File: config.mk
export PLATFORM = asap7
export DESIGN_NAME = ieee_to_fixed_pipe
export DESIGN_NICKNAME = d
export VERILOG_FILES = /design/src/rtl/ieee754_pkg.sv /design/src/rtl/fixed_align_shifter.sv /design/src/rtl/ieee_to_fixed_pipe.sv
export SDC_FILE = /design/constraint.sdc
export NUM_CORES = 1
export LEC_CHECK = 0
export BUFFER_PORTS_ARGS = -buffer_cell BUFx2_ASAP7_75t_R
export CELL_PAD_IN_SITES_DETAIL_PLACEMENT = 1
export CELL_PAD_IN_SITES_GLOBAL_PLACEMENT = 1
export CORE_AREA = 2.5 2.5 14.2 14.4
export CORNER = BC
export DETAILED_ROUTE_END_ITERATION = 10
export DIE_AREA = 0 0 16.7 16.9
export PLACE_DENSITY_LB_ADDON = 0.1
export SYNTH_ARGS = -nofsm -noshare
export SYNTH_HDL_FRONTEND = slang
export SYNTH_SLANG_ARGS = --single-unit
File: constraint.sdc
# times in ps, capacitances in fF
create_clock -name clk -period 260 [get_ports clk]
set_input_delay 52 -clock clk [delete_from_list [all_inputs] [get_ports clk]]
set_output_delay 52 -clock clk [all_outputs]
set_load 0.5 [all_outputs]
File: src/rtl/ieee754_pkg.sv
// Shared IEEE-754 single-precision field layout, value classes and the
// unpacked record carried from the unpack stage into the align stage.
package ieee754_pkg;

  localparam int SGN_BIT     = 31;
  localparam int EXP_MSB     = 30;
  localparam int EXP_LSB     = 23;
  localparam int MAN_MSB     = 22;
  localparam int MAN_LSB     = 0;
  localparam int BIAS        = 127;
  localparam int EXP_SPECIAL = 255;

  typedef enum logic [1:0] {
    CLS_ZERO,
    CLS_NORM,
    CLS_INF,
    CLS_NAN
  } cls_e;

  // Unpacked single: sign, raw exponent, significand with hidden bit,
  // whether the stored mantissa was nonzero, and the value class.
  typedef struct packed {
    logic        sign;
    logic [7:0]  exp;
    logic [23:0] sig;
    logic        mant_nz;
    cls_e        cls;
  } s1_rec_t;

  function automatic cls_e classify(input logic [7:0] exp, input logic [22:0] mant);
    if (exp == 8'(EXP_SPECIAL)) return (mant == '0) ? CLS_INF : CLS_NAN;
    if (exp == 8'd0)            return CLS_ZERO;
    return CLS_NORM;
  endfunction

endpackage

File: src/rtl/fixed_align_shifter.sv
// Align stage datapath: places a normal significand into the
// INT_W.FRAC_W fixed-point field and produces the guard bit (weight
// 2^-(FRAC_W+1)) plus the sticky OR of everything below it.
module fixed_align_shifter
  import ieee754_pkg::*;
#(
  parameter int INT_W  = 5,
  parameter int FRAC_W = 5
) (
  input  logic [7:0]              exp,
  input  logic [23:0]             sig,
  output logic [INT_W+FRAC_W-1:0] mag,
  output logic                    guard,
  output logic                    sticky,
  output logic                    ovf,
  output logic                    tiny
);

  localparam int W  = INT_W + FRAC_W;
  // Field, guard bit, then 24 sticky-region bits so that even the
  // smallest in-range exponent keeps every significand bit visible.
  localparam int XW = W + 25;

  localparam logic signed [9:0] OVF_E  = 10'(INT_W);
  localparam logic signed [9:0] TINY_E = 10'(-(FRAC_W + 1));

  logic signed [9:0] e;
  logic [9:0]        pos;
  logic [5:0]        shamt;
  logic [XW-1:0]     wide;

  assign e   = $signed({2'b00, exp}) - $signed(10'(BIAS));
  // Bit position of the significand LSB inside the extended vector.
  assign pos = e + 10'(FRAC_W + 2);

  assign ovf  = (e >= OVF_E);
  assign tiny = (e < TINY_E);

  // Shift amount is only meaningful in range; clamp it otherwise.
  always_comb begin
    shamt = (ovf || tiny) ? 6'd0 : pos[5:0];
    wide  = {{(XW-24){1'b0}}, sig} << shamt;
  end

  assign mag    = wide[XW-1:25];
  assign guard  = wide[24];
  assign sticky = |wide[23:0];

endmodule

File: src/rtl/ieee_to_fixed_pipe.sv
// Three-stage valid/ready converter from IEEE-754 single to
// sign-magnitude INT_W.FRAC_W fixed point with saturation and flags.
// S1 unpacks, S2 aligns, S3 rounds/saturates into the output registers.
// Define IEEE_TO_FIXED_ROUND_NEAREST_EN for round-to-nearest-even in S3;
// otherwise the magnitude is truncated toward zero.
module ieee_to_fixed_pipe
  import ieee754_pkg::*;
#(
  parameter int INT_W  = 5,
  parameter int FRAC_W = 5
) (
  input  logic              clk,
  input  logic              rst,
  input  logic              in_valid,
  output logic              in_ready,
  input  logic [31:0]       in,
  output logic              out_valid,
  input  logic              out_ready,
  output logic              out_sign,
  output logic [INT_W-1:0]  out_digit,
  output logic [FRAC_W-1:0] out_float,
  output logic              out_ovf,
  output logic              out_nan,
  output logic              out_inexact
);

  localparam int W = INT_W + FRAC_W;

  // Stage enables: a stage may load when it is empty or draining.
  logic s1_en, s2_en, s3_en;
  logic s1_valid, s2_valid;

  assign s3_en    = !out_valid || out_ready;
  assign s2_en    = !s2_valid || s3_en;
  assign s1_en    = !s1_valid || s2_en;
  assign in_ready = s1_en;

  // ---------------- S1: unpack ----------------
  s1_rec_t s1_d, s1_q;

  // Split the word into fields and classify it.
  always_comb begin
    s1_d.sign    = in[SGN_BIT];
    s1_d.exp     = in[EXP_MSB:EXP_LSB];
    s1_d.mant_nz = |in[MAN_MSB:MAN_LSB];
    s1_d.cls     = classify(in[EXP_MSB:EXP_LSB], in[MAN_MSB:MAN_LSB]);
    s1_d.sig     = (in[EXP_MSB:EXP_LSB] == 8'd0) ? 24'd0 : {1'b1, in[MAN_MSB:MAN_LSB]};
  end

  // S1 register: capture the input word on a transfer.
  // NOTE: sequential state uses non-blocking assignments so every register
  // samples pre-edge values regardless of statement order.
  // NOTE: only valid bits and visible outputs are reset; payload registers
  // are qualified by their valid bit and need no reset.
  always_ff @(posedge clk) begin
    if (rst) begin
      s1_valid <= 1'b0;
    end else if (s1_en) begin
      s1_valid <= in_valid;
      if (in_valid) s1_q <= s1_d;
    end
  end

  // ---------------- S2: align ----------------
  logic [W-1:0] sh_mag;
  logic         sh_guard, sh_sticky, sh_ovf, sh_tiny;

  fixed_align_shifter #(
    .INT_W (INT_W),
    .FRAC_W(FRAC_W)
  ) u_align (
    .exp   (s1_q.exp),
    .sig   (s1_q.sig),
    .mag   (sh_mag),
    .guard (sh_guard),
    .sticky(sh_sticky),
    .ovf   (sh_ovf),
    .tiny  (sh_tiny)
  );

  logic         s2_d_sign, s2_d_guard, s2_d_sticky, s2_d_ovf, s2_d_nan;
  logic [W-1:0] s2_d_mag;

  // Resolve special classes, overflow and tiny values around the shifter.
  // NOTE: every output gets a default first so no path infers a latch.
  always_comb begin
    s2_d_sign   = s1_q.sign;
    s2_d_mag    = '0;
    s2_d_guard  = 1'b0;
    s2_d_sticky = 1'b0;
    s2_d_ovf    = 1'b0;
    s2_d_nan    = 1'b0;
    case (s1_q.cls)
      CLS_NAN: begin
        s2_d_sign = 1'b0;
        s2_d_nan  = 1'b1;
      end
      CLS_INF: begin
        s2_d_mag = '1;
        s2_d_ovf = 1'b1;
      end
      CLS_ZERO: s2_d_sticky = s1_q.mant_nz;
      default: begin
        if (sh_ovf) begin
          s2_d_mag = '1;
          s2_d_ovf = 1'b1;
        end else if (sh_tiny) begin
          s2_d_sticky = 1'b1;
        end else begin
          s2_d_mag    = sh_mag;
          s2_d_guard  = sh_guard;
          s2_d_sticky = sh_sticky;
        end
      end
    endcase
  end

  logic         s2_sign, s2_guard, s2_sticky, s2_ovf, s2_nan;
  logic [W-1:0] s2_mag;

  // S2 register: aligned magnitude with guard/sticky and flags.
  always_ff @(posedge clk) begin
    if (rst) begin
      s2_valid <= 1'b0;
    end else if (s2_en) begin
      s2_valid <= s1_valid;
      if (s1_valid) begin
        s2_sign   <= s2_d_sign;
        s2_mag    <= s2_d_mag;
        s2_guard  <= s2_d_guard;
        s2_sticky <= s2_d_sticky;
        s2_ovf    <= s2_d_ovf;
        s2_nan    <= s2_d_nan;
      end
    end
  end

  // ---------------- S3: round / saturate ----------------
  logic [W-1:0] s3_mag;
  logic         s3_ovf;

`ifdef IEEE_TO_FIXED_ROUND_NEAREST_EN
  logic         round_up;
  logic [W:0]   sum;

  // Round to nearest, ties to even; a carry out saturates.
  always_comb begin
    round_up = s2_guard & (s2_sticky | s2_mag[0]);
    sum      = {1'b0, s2_mag} + {{W{1'b0}}, round_up};
    if (sum[W]) begin
      s3_mag = '1;
      s3_ovf = 1'b1;
    end else begin
      s3_mag = sum[W-1:0];
      s3_ovf = s2_ovf;
    end
  end
`else
  // Truncate toward zero: discarded bits only feed the inexact flag.
  always_comb begin
    s3_mag = s2_mag;
    s3_ovf = s2_ovf;
  end
`endif

  logic [W-1:0] out_mag;

  // Output register: holds steady while the consumer stalls.
  always_ff @(posedge clk) begin
    if (rst) begin
      out_valid   <= 1'b0;
      out_sign    <= 1'b0;
      out_mag     <= '0;
      out_ovf     <= 1'b0;
      out_nan     <= 1'b0;
      out_inexact <= 1'b0;
    end else if (s3_en) begin
      out_valid <= s2_valid;
      if (s2_valid) begin
        out_sign    <= s2_sign;
        out_mag     <= s3_mag;
        out_ovf     <= s3_ovf;
        out_nan     <= s2_nan;
        out_inexact <= s2_guard | s2_sticky;
      end
    end
  end

  assign out_digit = out_mag[W-1:FRAC_W];
  assign out_float = out_mag[FRAC_W-1:0];

endmodule

# [Yosys cells after proc, flatten, opt, wreduce, memory -nomap -nowiden]
# Cells that the tools add are included.
# W data, S select, Z words.
[word_totals] output_inout_bits=16 register_bits=68 elab_cells=67
[classes] n_bitwise=2 n_shift=1 mux=19 eq_ne=3 order_cmp=2 n_reduce_logical=18 addsub=2
[op_table] operator="$shl A24 B6 Y35" n=1
[op_table] operator="$mux W24" n=1
[op_table] operator="$reduce_or A24 Y1" n=1
[op_table] operator="$logic_not A23 Y1" n=1
[op_table] operator="$reduce_or A23 Y1" n=1
[op_table] operator="$mux W10" n=2
[op_table] operator="$pmux W10 S2" n=1
[op_table] operator="$ge A9 B4 Y1 const B" n=1
[op_table] operator="$lt A9 B4 Y1 const B" n=1
[op_table] operator="$sub A8 B7 Y9 const B" n=1
[op_table] operator="$eq A8 B8 Y1 const B" n=1
[op_table] operator="$logic_not A8 Y1" n=1
[op_table] operator="$mux W1" n=8
[op_table] operator="$mux W2" n=4
[op_table] operator="$add A6 B4 Y6 const B" n=1
[op_table] operator="$mux W6" n=1
[op_table] operator="$reduce_and A3 Y1" n=2
[op_table] operator="$reduce_or A5 Y1" n=1
[op_table] operator="$eq A2 B2 Y1 const B" n=2
[op_table] operator="$logic_or A1 B1 Y1" n=4
[op_table] operator="$pmux W1 S2" n=2
[op_table] operator="$reduce_or A2 Y1" n=2
[op_table] operator="$logic_not A1 Y1" n=3
[op_table] operator="$logic_not A2 Y1" n=1
[op_table] operator="other kinds (3)" n=3

# [Depth between registers and ports, before layout]
# Gate-level depths: netlist of run 1.
[logic_depth] depth_word=9 ltp_mapped=11

# [Hierarchy]
# From an unflattened synthesis of run 1, not the netlist that was laid out.
[hier_totals] cells_unflattened=470 hier_area_um2=58.203
[by_module_without_submodules] module="ieee_to_fixed_pipe" instances=1 seq_area_each_um2=19.829 area_per_inst_um2=38.375 cells_per_inst=274
[by_module_without_submodules] module="fixed_align_shifter" instances=1 seq_area_each_um2=0.000 area_per_inst_um2=19.829 cells_per_inst=196

# [Worst setup path after synthesis of run 1]
# OpenSTA, ideal clock, no wires.
[synth_timing] kind="reg-to-reg" start="register s1_q[30] (netlist name)" end="register s2_sticky" required_ps=244.6 path_slack_ps=-2.9 setup_time_ps=15.4 arrival_time_ps=247.5 path_stages_with_launch=11 path_cell_list="DFFHQNx1 -> BUFx6f -> OR4x2 -> OA21x2 -> BUFx6f -> OR3x1 -> OA33x2 -> OA221x2 -> AND5x1 -> AO32x1 -> AOI21x1"
[synth_via] elab_chain_cells=9
[synth_lines] item="from (decl)" line_no="ieee_to_fixed_pipe.sv:39" rtl="s1_rec_t s1_d, s1_q;"
[synth_lines] item="from (signal assigned)" line_no="ieee_to_fixed_pipe.sv:60" rtl="if (in_valid) s1_q <= s1_d;"
[synth_lines] item="$sub A8 B7 Y9 (*)" line_no="fixed_align_shifter.sv:32" rtl="assign e = $signed({2'b00, exp}) - $signed(10'(BIAS));"
[synth_lines] item="$ge A9 B4 Y1 / $lt A9 B4 Y1 (equally long branches)" line_no="fixed_align_shifter.sv:36, fixed_align_shifter.sv:37"
[synth_lines] item="$logic_or A1 B1 Y1" line_no="fixed_align_shifter.sv:41" rtl="shamt = (ovf || tiny) ? 6'd0 : pos[5:0];"
[synth_lines] item="$mux W6" line_no="fixed_align_shifter.sv:41"
[synth_lines] item="$shl A24 B6 Y35" line_no="fixed_align_shifter.sv:42" rtl="wide = {{(XW-24){1'b0}}, sig} << shamt;"
[synth_lines] item="$reduce_or A24 Y1" line_no="fixed_align_shifter.sv:47" rtl="assign sticky = |wide[23:0];"
[synth_lines] item="$mux W1" line_no="ieee_to_fixed_pipe.sv:107" rtl="end else if (sh_tiny) begin"
[synth_lines] item="$mux W1 (*)" line_no="ieee_to_fixed_pipe.sv:104" rtl="if (sh_ovf) begin"
[synth_lines] item="$pmux W1 S2 (*)" line_no="ieee_to_fixed_pipe.sv:93" rtl="case (s1_q.cls)"
[synth_lines] item="to (signal assigned)" line_no="ieee_to_fixed_pipe.sv:131" rtl="s2_sticky <= s2_d_sticky;"
[synth_lines] item="to (decl)" line_no="ieee_to_fixed_pipe.sv:118" rtl="logic s2_sign, s2_guard, s2_sticky, s2_ovf, s2_nan;"
# Mark *: on every way between the ends. The rest lies on a longest branch, timed or not.
# A chain may end at the register's enable or synchronous reset.

# [Final worst setup path of run 1]
[layout_timing] start="register s1_q[31] (netlist name)" end="register s2_sticky"
# The elaborated chain is that of the path after synthesis.

==> metrics.yaml, run 1 <==
grt_overflow_total: 0
drive_gt1_share_pct: 39.15
crit_fanout: 9
avgSynthCellArea_um2: 0.1243
vias: 4438
synthAdderAreaFrac_pct: 0
final_cell_area_um2: 66.46
syn_area_um2: 56.05
powerDensity_nw_per_um2: 17900
io_buffers: 51
setup_viol: 0
chipHeight_um: 16.90
finalWirelength_um: 1404
ys_seq_area_share_pct: 35.38
synth_cell_types: 38
ant_nets: 0
io_pins: 52
netlist_instances: 451
nets: 570
drc: 0
dp_worst_setup_slack_ps: 0.4720
finalCritPeriodShare_pct: 98.72
cts_root_buf: "BUFx4"
place_area_um2: 63.41
multi_input_area_um2: 31.20
required_ps: 306
grt_pass1_wl_um: 2166
diodes: 0
synth_comb_area_leader: "compound AO/OA/AOI/OAI gates"
relSlewSlack_pct: 69.37
hold_viol: 0
power.leakage_nw: 40.26
clockBufferDepth: 2
clk_latency_ps: 47
die_w_um: 16.70
synth_compound_area_share_pct: 34.50
clk_pin_slew_worst_paths_ps: 17
grt_max_degree: 33
synth.net_count: 487
htree_levels: 3
ys.flop_type: "DFFHQNx1"
drtIter0Drc: 116
critPathLaunchType: "register"
num-fill-cells: 943
cts_tree: "built"
numClockSinks: 68
setup_ws_ps: 3.329
status: "finished, final reports clean"
hp-class: "primary input to register"
ys_ff_latch: 68
ff_latch_area_um2: 19.83
vias_per_cell: 7.101
globalplace.congestion: 0.5688
rows: 43
maxSlewViolCount: 0
hpwlAfterDp_um: 1151
arrival_ps: 303
synth_xor_area_share_pct: 0
max_freq_mhz: 3896
tightest_slew_ps: 98.01
crit_type: "register to register"
wl_per_cell_um: 2.246
dr.pass1.iters: 4
grt_pass1_vias: 4210
track_usage_pct: 5.992
vdd_drop_max_mv: 4.819
max_cap_viol_count: 0
ys_async_sr_fraction_pct: 0
cp-end-kind: "register"
min_period_ps: 256.7
start_util_pct: 41.58
die_area_um2: 282.2
synth-simple-area-share_pct: 20.84
fin_worst_skew_ps: 3.247
areaGrowthSynthToFinish_pct: 18.57
core-area_um2: 134.8
yosysWarnings: 1
numCtsBuffers: 9
-- per-layer routing --
layer	GRT usage, %	part of all wire, %	up-vias	wire, um
M3	12.21	49	164	688
M5	2.155	3.5	0	49
M1	-	-	1806	-
M6	0	0	0	0
M7	0	0	-	0
M4	2.440	7.3	33	102
M2	12.26	40	2435	564
-- worst max-delay path, cell delays in order (launching register included) --
cell and delay (ps):
DFFHQNx1 44, OR4x2 41, OAI21x1 23, BUFx6f 21, BUFx4f 17, AND3x1 19
OA211x2 19, OA22x2 16, OA211x2 19, AND4x1 24, AOI21x1 9
-- power breakdown --
group	switching (W)	internal, W
clock	0.000142	0.000178
sequential	0.0000410	0.000463
combinational	0.000171	0.000195
-- cells in the mapped netlist (2+ instances only) --
library cell  instances  share of area, %
DFFHQNx1             68                35
INVx1                63               4.9
AO21x1               49               7.6
OA21x2               30               5.5
OA211x2              27               5.6
AO22x1               26               6.1
AND3x1               22               3.4
OR3x1                21               3.3
BUFx2                20               2.6
AND2x2               19               3.0
NAND2x1              14               2.2
NOR2x1               12               1.9
OR4x1                12               2.2
AO221x1               9               2.3
OAI21x1               8               1.7
OR5x1                 6               1.2
AOI21x1               5               1.0
BUFx6f                5               1.3
AND5x1                4              0.83
OR2x2                 4              0.62
AND4x1                3              0.55
BUFx3                 3              0.47
OA22x2                3              0.78
AO32x1                2              0.42
NOR3x1                2              0.57
OAI22x1               2              0.52
-- path summary, 6_finish.rpt --
path | startpoint | end | cells after the start | slack (ps)
hold / removal | in[4] | s1_q[7] | 2 | 16
setup reg to reg | s1_q[31] | s2_sticky | 10 | 3
setup / recovery | s1_q[31] | s2_sticky | 10 | 3
hold reg to reg | s2_nan | s2_nan | 1 | 36
-- flip-flops by register name, indices dropped and copies added (netlist names) --
register     cells
s2_valid         1
out_nan          1
s2_guard         1
out_mag         10
s1_valid         1
out_ovf          1
s1_q            36
s2_sticky        1
s2_nan           1
s2_mag          10
out_inexact      1
out_sign         1
out_valid        1
s2_sign          1
s2_ovf           1
-- metrics by stage --
stage	hold slack [ps]	utilization (%)	std cells	TNS (ps)	total power (W)
4_1_cts	14.24	48.49	615	0	0.001181
6_report	15.89	49.30	625	0	0.001189
2_1_floorplan	34.99	-	451	-1.183	0.0007899
3_5_place_dp	36.26	47.04	599	0	0.0008684
5_1_grt	12.31	49.30	625	-2.971	0.001226
3_3_place_gp	35.92	47.04	599	0	0.0008656
-- layout by cell type (no fill, tap or decap), types with 12 or more instances in the layout --
cell and n:
INVx1 63, NOR2x1 12, NAND2x1 12, AND2x2 18, AO21x1 48, AND3x1 22
OR4x1 12, OA21x2 30, BUFx3 45, OR3x1 21, OA211x2 27, AO22x1 26
DFFHQNx1 68, BUFx2 52
-- logic make-up after synthesis --
group | count (synthesis)
AO/OA/AOI/OAI | 170
flip-flops | 68
buffers and inverters | 91
AND/OR/NAND/NOR | 122
-- area by class of cell --
cell class                 count  share of cell area [%]
multi-input combinational    292                   46.95
sequential                    68                   29.84
timing repair buffer         100                   12.35
inverter                      63                   4.147
tap                           86                   3.774
clock buffer                  14                   2.720
clock inverter                 2                  0.2194
-- repair_timing --
action | CTS | global route
hold endpoints to repair | 0 | 0
endpoints found under the setup margin | 0 | 1
setup buffers | 0 | 10
gates resized for setup | 0 | 3
hold buffers | 0 | 0
No activity file was read; power rests on OpenSTA's default activity.
==> inputs of run 2 (changes only) <==
==> constraint.sdc (replaced) <==
# times in ps, capacitances in fF
create_clock -name clk -period 260 [get_ports clk]
set_input_delay 0 -clock clk [delete_from_list [all_inputs] [get_ports clk]]
set_output_delay 0 -clock clk [all_outputs]
set_load 0.5 [all_outputs]
==> run 2 against run 1 <==
Worst setup slack improved by 1.6 ps. Wire length rose by 22%. Flip-flop and latch count did not move. First-iteration DRC count fell by 16%. Hold slack got worse by 13 ps. Sequential share of layout area fell by 3.7 points. Clock skew fell by 0.19 ps. Final area rose by 14%.
==> metrics.yaml, run 2 (synthesis results as in run 1) <==
die_w_um: 16.70  # unchanged
wl_per_cell_um: 2.309  # +2.8%
power.share.clock_pct: 29.4  # +2.5 points
required_ps: 306  # about the same
powerDensity_nw_per_um2: 17400  # -2.8%
io_pins: 52  # unchanged
grt_pass1_wl_um: 2631  # +21%
grt_max_degree: 27  # -18%
nets: 689  # +21%
vdd_drop_max_mv: 5.440  # +13%
vias_per_cell: 6.915  # -2.6%
hpwlAfterDp_um: 1159  # +0.68%
status: "finished, final reports clean"
pwr-share-comb_pct: 32.3  # +1.5 points
numClockSinks: 68  # unchanged
htree_levels: 3  # unchanged
ff_latch_area_um2: 19.83  # unchanged
cp-end-kind: "register"
p_int_w: 0.0009356  # +12%
clockBufferDepth: 2  # unchanged
slowest_delay_ps: 45  # about the same
num-fill-cells: 1017  # +7.8%
grt_pass1_vias: 4962  # +18%
chipHeight_um: 16.90  # unchanged
wl_m4_um: 140  # +37%
largest_reg_flops: 36  # unchanged
dr.pass1.iters: 4  # unchanged
vias: 5145  # +16%
grt_setup_unrepaired: "no"
tightest_slew_ps: 100.3  # +2.248 ps
numCtsBuffers: 9  # unchanged
track_usage_pct: 7.277  # +1.3 points
hp-class: "primary input to register"
relSlewSlack_pct: 68.67  # -0.70 points
cp-startpoint: "s1_q[32]"
final_cell_area_um2: 75.77  # +14%
hold_path_depth: 5  # +3
start_util_pct: 41.58  # unchanged
ant_nets: 0  # unchanged
diodes: 0  # unchanged
multi_input_area_um2: 31.41  # +0.65%
clk_pin_slew_worst_paths_ps: 18  # about the same
finalCritPeriodShare_pct: 98.11  # -0.61 points
rr_endpoint: "s2_sticky"
rows: 43  # unchanged
drtIter0Drc: 98  # -16%
hold_viol: 0  # unchanged
dp.cells: 599  # unchanged
r2r_cells: 10  # unchanged
critPathLaunchType: "register"
min_period_ps: 255.1  # -1.576 ps
wl_m3_um: 889  # +29%
stdcell_count: 744  # +19%
seqPwrFrac_pct: 38.3  # -4.1 points
path_cells: "OR4x2 -> OAI21x1 -> BUFx6f -> BUFx6f -> AND2x2 -> OA211x2 -> AO221x1 -> AND5x1 -> AO32x1 -> AOI21x1"
post-route-util_pct: 56.21  # +6.9 points
areaGrowthSynthToFinish_pct: 35.20
wl_m2_um: 626  # +11%
regMostFlops: "s1_q"
core-area_um2: 134.8  # unchanged
setup_viol: 0  # unchanged
hold_slack_ps: 2.553  # -13.34 ps
fin_worst_skew_ps: 3.062  # -0.1858 ps
arrival_ps: 302  # about the same
drive_gt1_share_pct: 50.15  # +11 points
clk_latency_ps: 48  # about the same
max_freq_mhz: 3920  # +0.62%
power.leakage_nw: 45.95  # +14%
maxSlewViolCount: 0  # unchanged
cts_root_buf: "BUFx4"
reg2reg_setup_slack_ps: 5  # +2 ps
r2r-start: "s1_q[32]"
biggestRegsByFlops: "s1_q (36), out_mag (10), s2_mag (10)"
cts_tree: "built"
io_buffers: 51  # unchanged
globalplace.congestion: 0.5714  # +0.46%
crit_type: "register to register"
die_area_um2: 282.2  # unchanged
final_cell_mix: "BUFx2, DFFHQNx1, INVx1"
crit_path_end: "s2_sticky"
power.switching_w: 0.0003830  # +8.2%
drc: 0  # unchanged
crit_fanout: 9  # unchanged
max_cap_viol_count: 0  # unchanged
grt_overflow_total: 0  # unchanged
layout_commonest_cell: "BUFx2"
place_area_um2: 63.47  # about the same
path_common_cell: "BUFx6f"
finalWirelength_um: 1718  # +22%
cp_slowest_cell: "DFFHQNx1"
p_sw_share_pct: 29.04  # -0.73 points
run 2: changes by cell type in the layout (fill, tap and decap cells not counted):
cell	change
BUFx4f	+1
AND3x4	+1
OA21x2	+1
BUFx3	-8
AO21x2	-1
BUFx24	+1
AND3x1	-1
AO21x1	+1
BUFx2	+123
INVx3	-2
BUFx6f	+3
run 2: power groups by stage:
stage / clock, W / combinational [W] / sequential (W)
3_5_place_dp: 0 / 0.000352 / 0.000517
4_1_cts: 0.000389 / 0.000405 / 0.000504
2_1_floorplan: 0 / 0.000281 / 0.000509
5_1_grt: 0.000401 / 0.000444 / 0.000508
3_3_place_gp: 0 / 0.000349 / 0.000517
6_report: 0.000387 / 0.000426 / 0.000505
run 2: stage by stage:
step,setup TNS (ps),total power (W),worst slack (ps)
CTS,0,0.001298,4.425
finish,0,0.001319,4.905
global placement,0,0.0008661,5.451
floorplan,-1.183,0.0007899,-1.183
detailed placement,0,0.0008695,1.574
global route,0,0.001352,0.4095
run 2: layout make-up:
cell class | count | share of cell area [%]
inverter | 63 | 3.637
multi-input combinational | 293 | 41.45
clock buffer | 16 | 3.175
tap | 86 | 3.310
timing repair buffer | 218 | 22.26
sequential | 68 | 26.17
run 2: worst min path at each step:
stage / start / to / slack [ps]
after global placement: in[4] / s1_q[7] / 15
after CTS: in[23] / s1_q[27] / 0.5
final: in[23] / s1_q[27] / 3
after detailed placement: in[3] / s1_q[6] / 15
after floorplan: in[7] / s1_q[10] / 3
after global routing: in[23] / s1_q[27] / 0.3
run 2: timing repair:
action,CTS,global route
resized for setup,0,4
setup buffers,0,4
hold endpoints to repair,39,0
hold buffers,123,0
setup endpoints to repair,0,1
run 2: worst max-delay path: cells and delay by family (launching register included):
family          cells  cell delay (ps)
compound gates      5               78
buf+inv             2               33
flops               1               45
simple gates        3               94
run 2: layer usage:
metal	share of wire (%)	up-vias	GRT usage (%)
M1	-	2046	-
M6	0	0	0
M4	8.1	49	2.564
M5	3.6	0	2.471
M2	36	2793	14.02
M7	0	-	0
M3	52	257	16.01
==> inputs of run 3 (changes only) <==
Settings changed: CTS_BUF_LIST from default to BUFx16f_ASAP7_75t_R.
==> run 3 against run 2 <==
Sequential share of layout area up 0.36 points. Count of clock-buffer cells in the layout down 6. Highest routed layer unchanged. Critical endpoint unchanged. Hold slack worse by 0.36 ps.
==> metrics.yaml, run 3 (synthesis results as in run 1) <==
status: "finished, final reports clean"
cts_root_buf: "BUFx16f"
diodes: 0  # unchanged
largest_reg_flops: 36  # unchanged
ant_nets: 0  # unchanged
nets: 658  # -4.5%
drtIter0Drc: 135  # +38%
clk_latency_ps: 40  # -8 ps
htree_levels: 3  # unchanged
grt_pass1_vias: 4801  # -3.2%
cts_tree: "built"
start_util_pct: 41.58  # unchanged
wl_m4_um: 121  # -14%
grt_pass1_wl_um: 2477  # -5.9%
finalWirelength_um: 1611  # -6.2%
hpwlAfterDp_um: 1159  # unchanged
power.leakage_nw: 46.25  # +0.67%
die_w_um: 16.70  # unchanged
globalplace.congestion: 0.5714  # unchanged
track_usage_pct: 6.781  # -0.50 points
wl_m3_um: 834  # -6.2%
layout_commonest_cell: "BUFx2"
drc: 0  # unchanged
rows: 43  # unchanged
min_period_ps: 258.0  # +2.906 ps
hold_viol: 0  # unchanged
required_ps: 286  # -20 ps
core-area_um2: 134.8  # unchanged
io_buffers: 51  # unchanged
critPathLaunchType: "register"
final_cell_mix: "BUFx2, DFFHQNx1, INVx1"
crit_type: "register to register"
post-route-util_pct: 55.45  # -0.77 points
drive_gt1_share_pct: 48.17  # -2.0 points
grt_max_degree: 27  # unchanged
maxSlewViolCount: 0  # unchanged
vias: 4918  # -4.4%
cp_slowest_cell: "DFFHQNx1"
hp-class: "primary input to register"
crit_fanout: 6  # -3
clk_pin_slew_worst_paths_ps: 8  # -9 ps
io_pins: 52  # unchanged
tns_ps: 0  # unchanged
max_freq_mhz: 3876  # -1.1%
setup_viol: 0  # unchanged
vdd_drop_max_mv: 7.164  # +32%
tightest_slew_ps: 100.7  # +0.4187 ps
biggestRegsByFlops: "s1_q (36), out_mag (10), s2_mag (10)"
die_area_um2: 282.2  # unchanged
hold_slack_ps: 2.197  # -0.3558 ps
num-fill-cells: 988  # -2.9%
relSlewSlack_pct: 68.54  # -0.13 points
chipHeight_um: 16.90  # unchanged
path_cells: "OR4x2 -> BUFx3 -> OR3x2 -> OR3x1 -> OA221x2 -> AND5x1 -> AO32x1 -> AOI21x1"
p_total_w: 0.001461  # +11%
fin_worst_skew_ps: 5.451  # +2.390 ps
vias_per_cell: 6.898  # -0.26%
regMostFlops: "s1_q"
arrival_ps: 284  # -17 ps
numCtsBuffers: 9  # unchanged
wl_per_cell_um: 2.259  # -2.2%
clockBufferDepth: 2  # unchanged
slowest_delay_ps: 41  # -4 ps
areaGrowthSynthToFinish_pct: 33.35
finalCritPeriodShare_pct: 99.23  # +1.1 points
wl_m2_um: 603  # -3.7%
grt_overflow_total: 0  # unchanged
numClockSinks: 68  # unchanged
powerDensity_nw_per_um2: 19550  # +12%
max_cap_viol_count: 0  # unchanged
cp-end-kind: "register"
dr.pass1.iters: 4  # unchanged
-- run 3: metal layers --
metal	up-vias	GRT usage, %	share of wire [%]
M1	1984	-	-
M2	2694	13.13	37
M3	198	14.93	52
M4	42	2.440	7.5
M5	0	2.155	3.1
M6	0	0	0
M7	-	0	0
-- run 3: path summary, 6_finish.rpt --
kind / from / to / slack (ps) / cells after the start
max: s1_q[31] / s2_sticky / 2 / 8
min: in[26] / s1_q[30] / 2 / 4
max reg2reg: s1_q[31] / s2_sticky / 2 / 8
min reg2reg: s2_nan / s2_nan / 37 / 1
-- run 3: cell type report --
type / count / area [um2] / area share [%]
clock inverter: 6 / 0.3499 / 0.4682
timing repair buffer: 187 / 14.59 / 19.53
clock buffer: 10 / 3.208 / 4.292
tap: 86 / 2.508 / 3.355
sequential: 68 / 19.83 / 26.53
inverter: 63 / 2.756 / 3.687
multi-input combinational: 293 / 31.49 / 42.14
-- run 3: through the flow --
step           worst slack, ps  area [um2]  instances
2_1_floorplan           -1.183       56.12        451
3_3_place_gp             5.451       63.47        599
6_report                 1.999       74.74        713
3_5_place_dp             1.574       63.47        599
5_1_grt                -0.9102       74.74        713
4_1_cts                  3.106       73.29        701
-- run 3: power breakdown --
part	total, W	switching, W	internal, W
logic	0.000412	0.000187	0.000225
clock network	0.000540	0.000185	0.000354
registers	0.000509	0.0000415	0.000468
total	0.00146	0.000414	0.00105
-- run 3: what timing repair did --
| item | CTS | global route |
|---|---|---|
| gates resized for setup | 0 | 8 |
| endpoints found under the setup margin | 0 | 1 |
| hold buffers | 86 | 3 |
| setup buffers | 0 | 6 |
| hold endpoints to repair | 34 | 3 |
-- run 3: critical path, delay by kind of cell (launching register included) --
| kind | cells | cell delay [ps] |
|---|---|---|
| flip-flops | 1 | 41 |
| AO/OA/AOI/OAI | 3 | 63 |
| AND/OR/NAND/NOR | 4 | 121 |
| buffers and inverters | 1 | 18 |
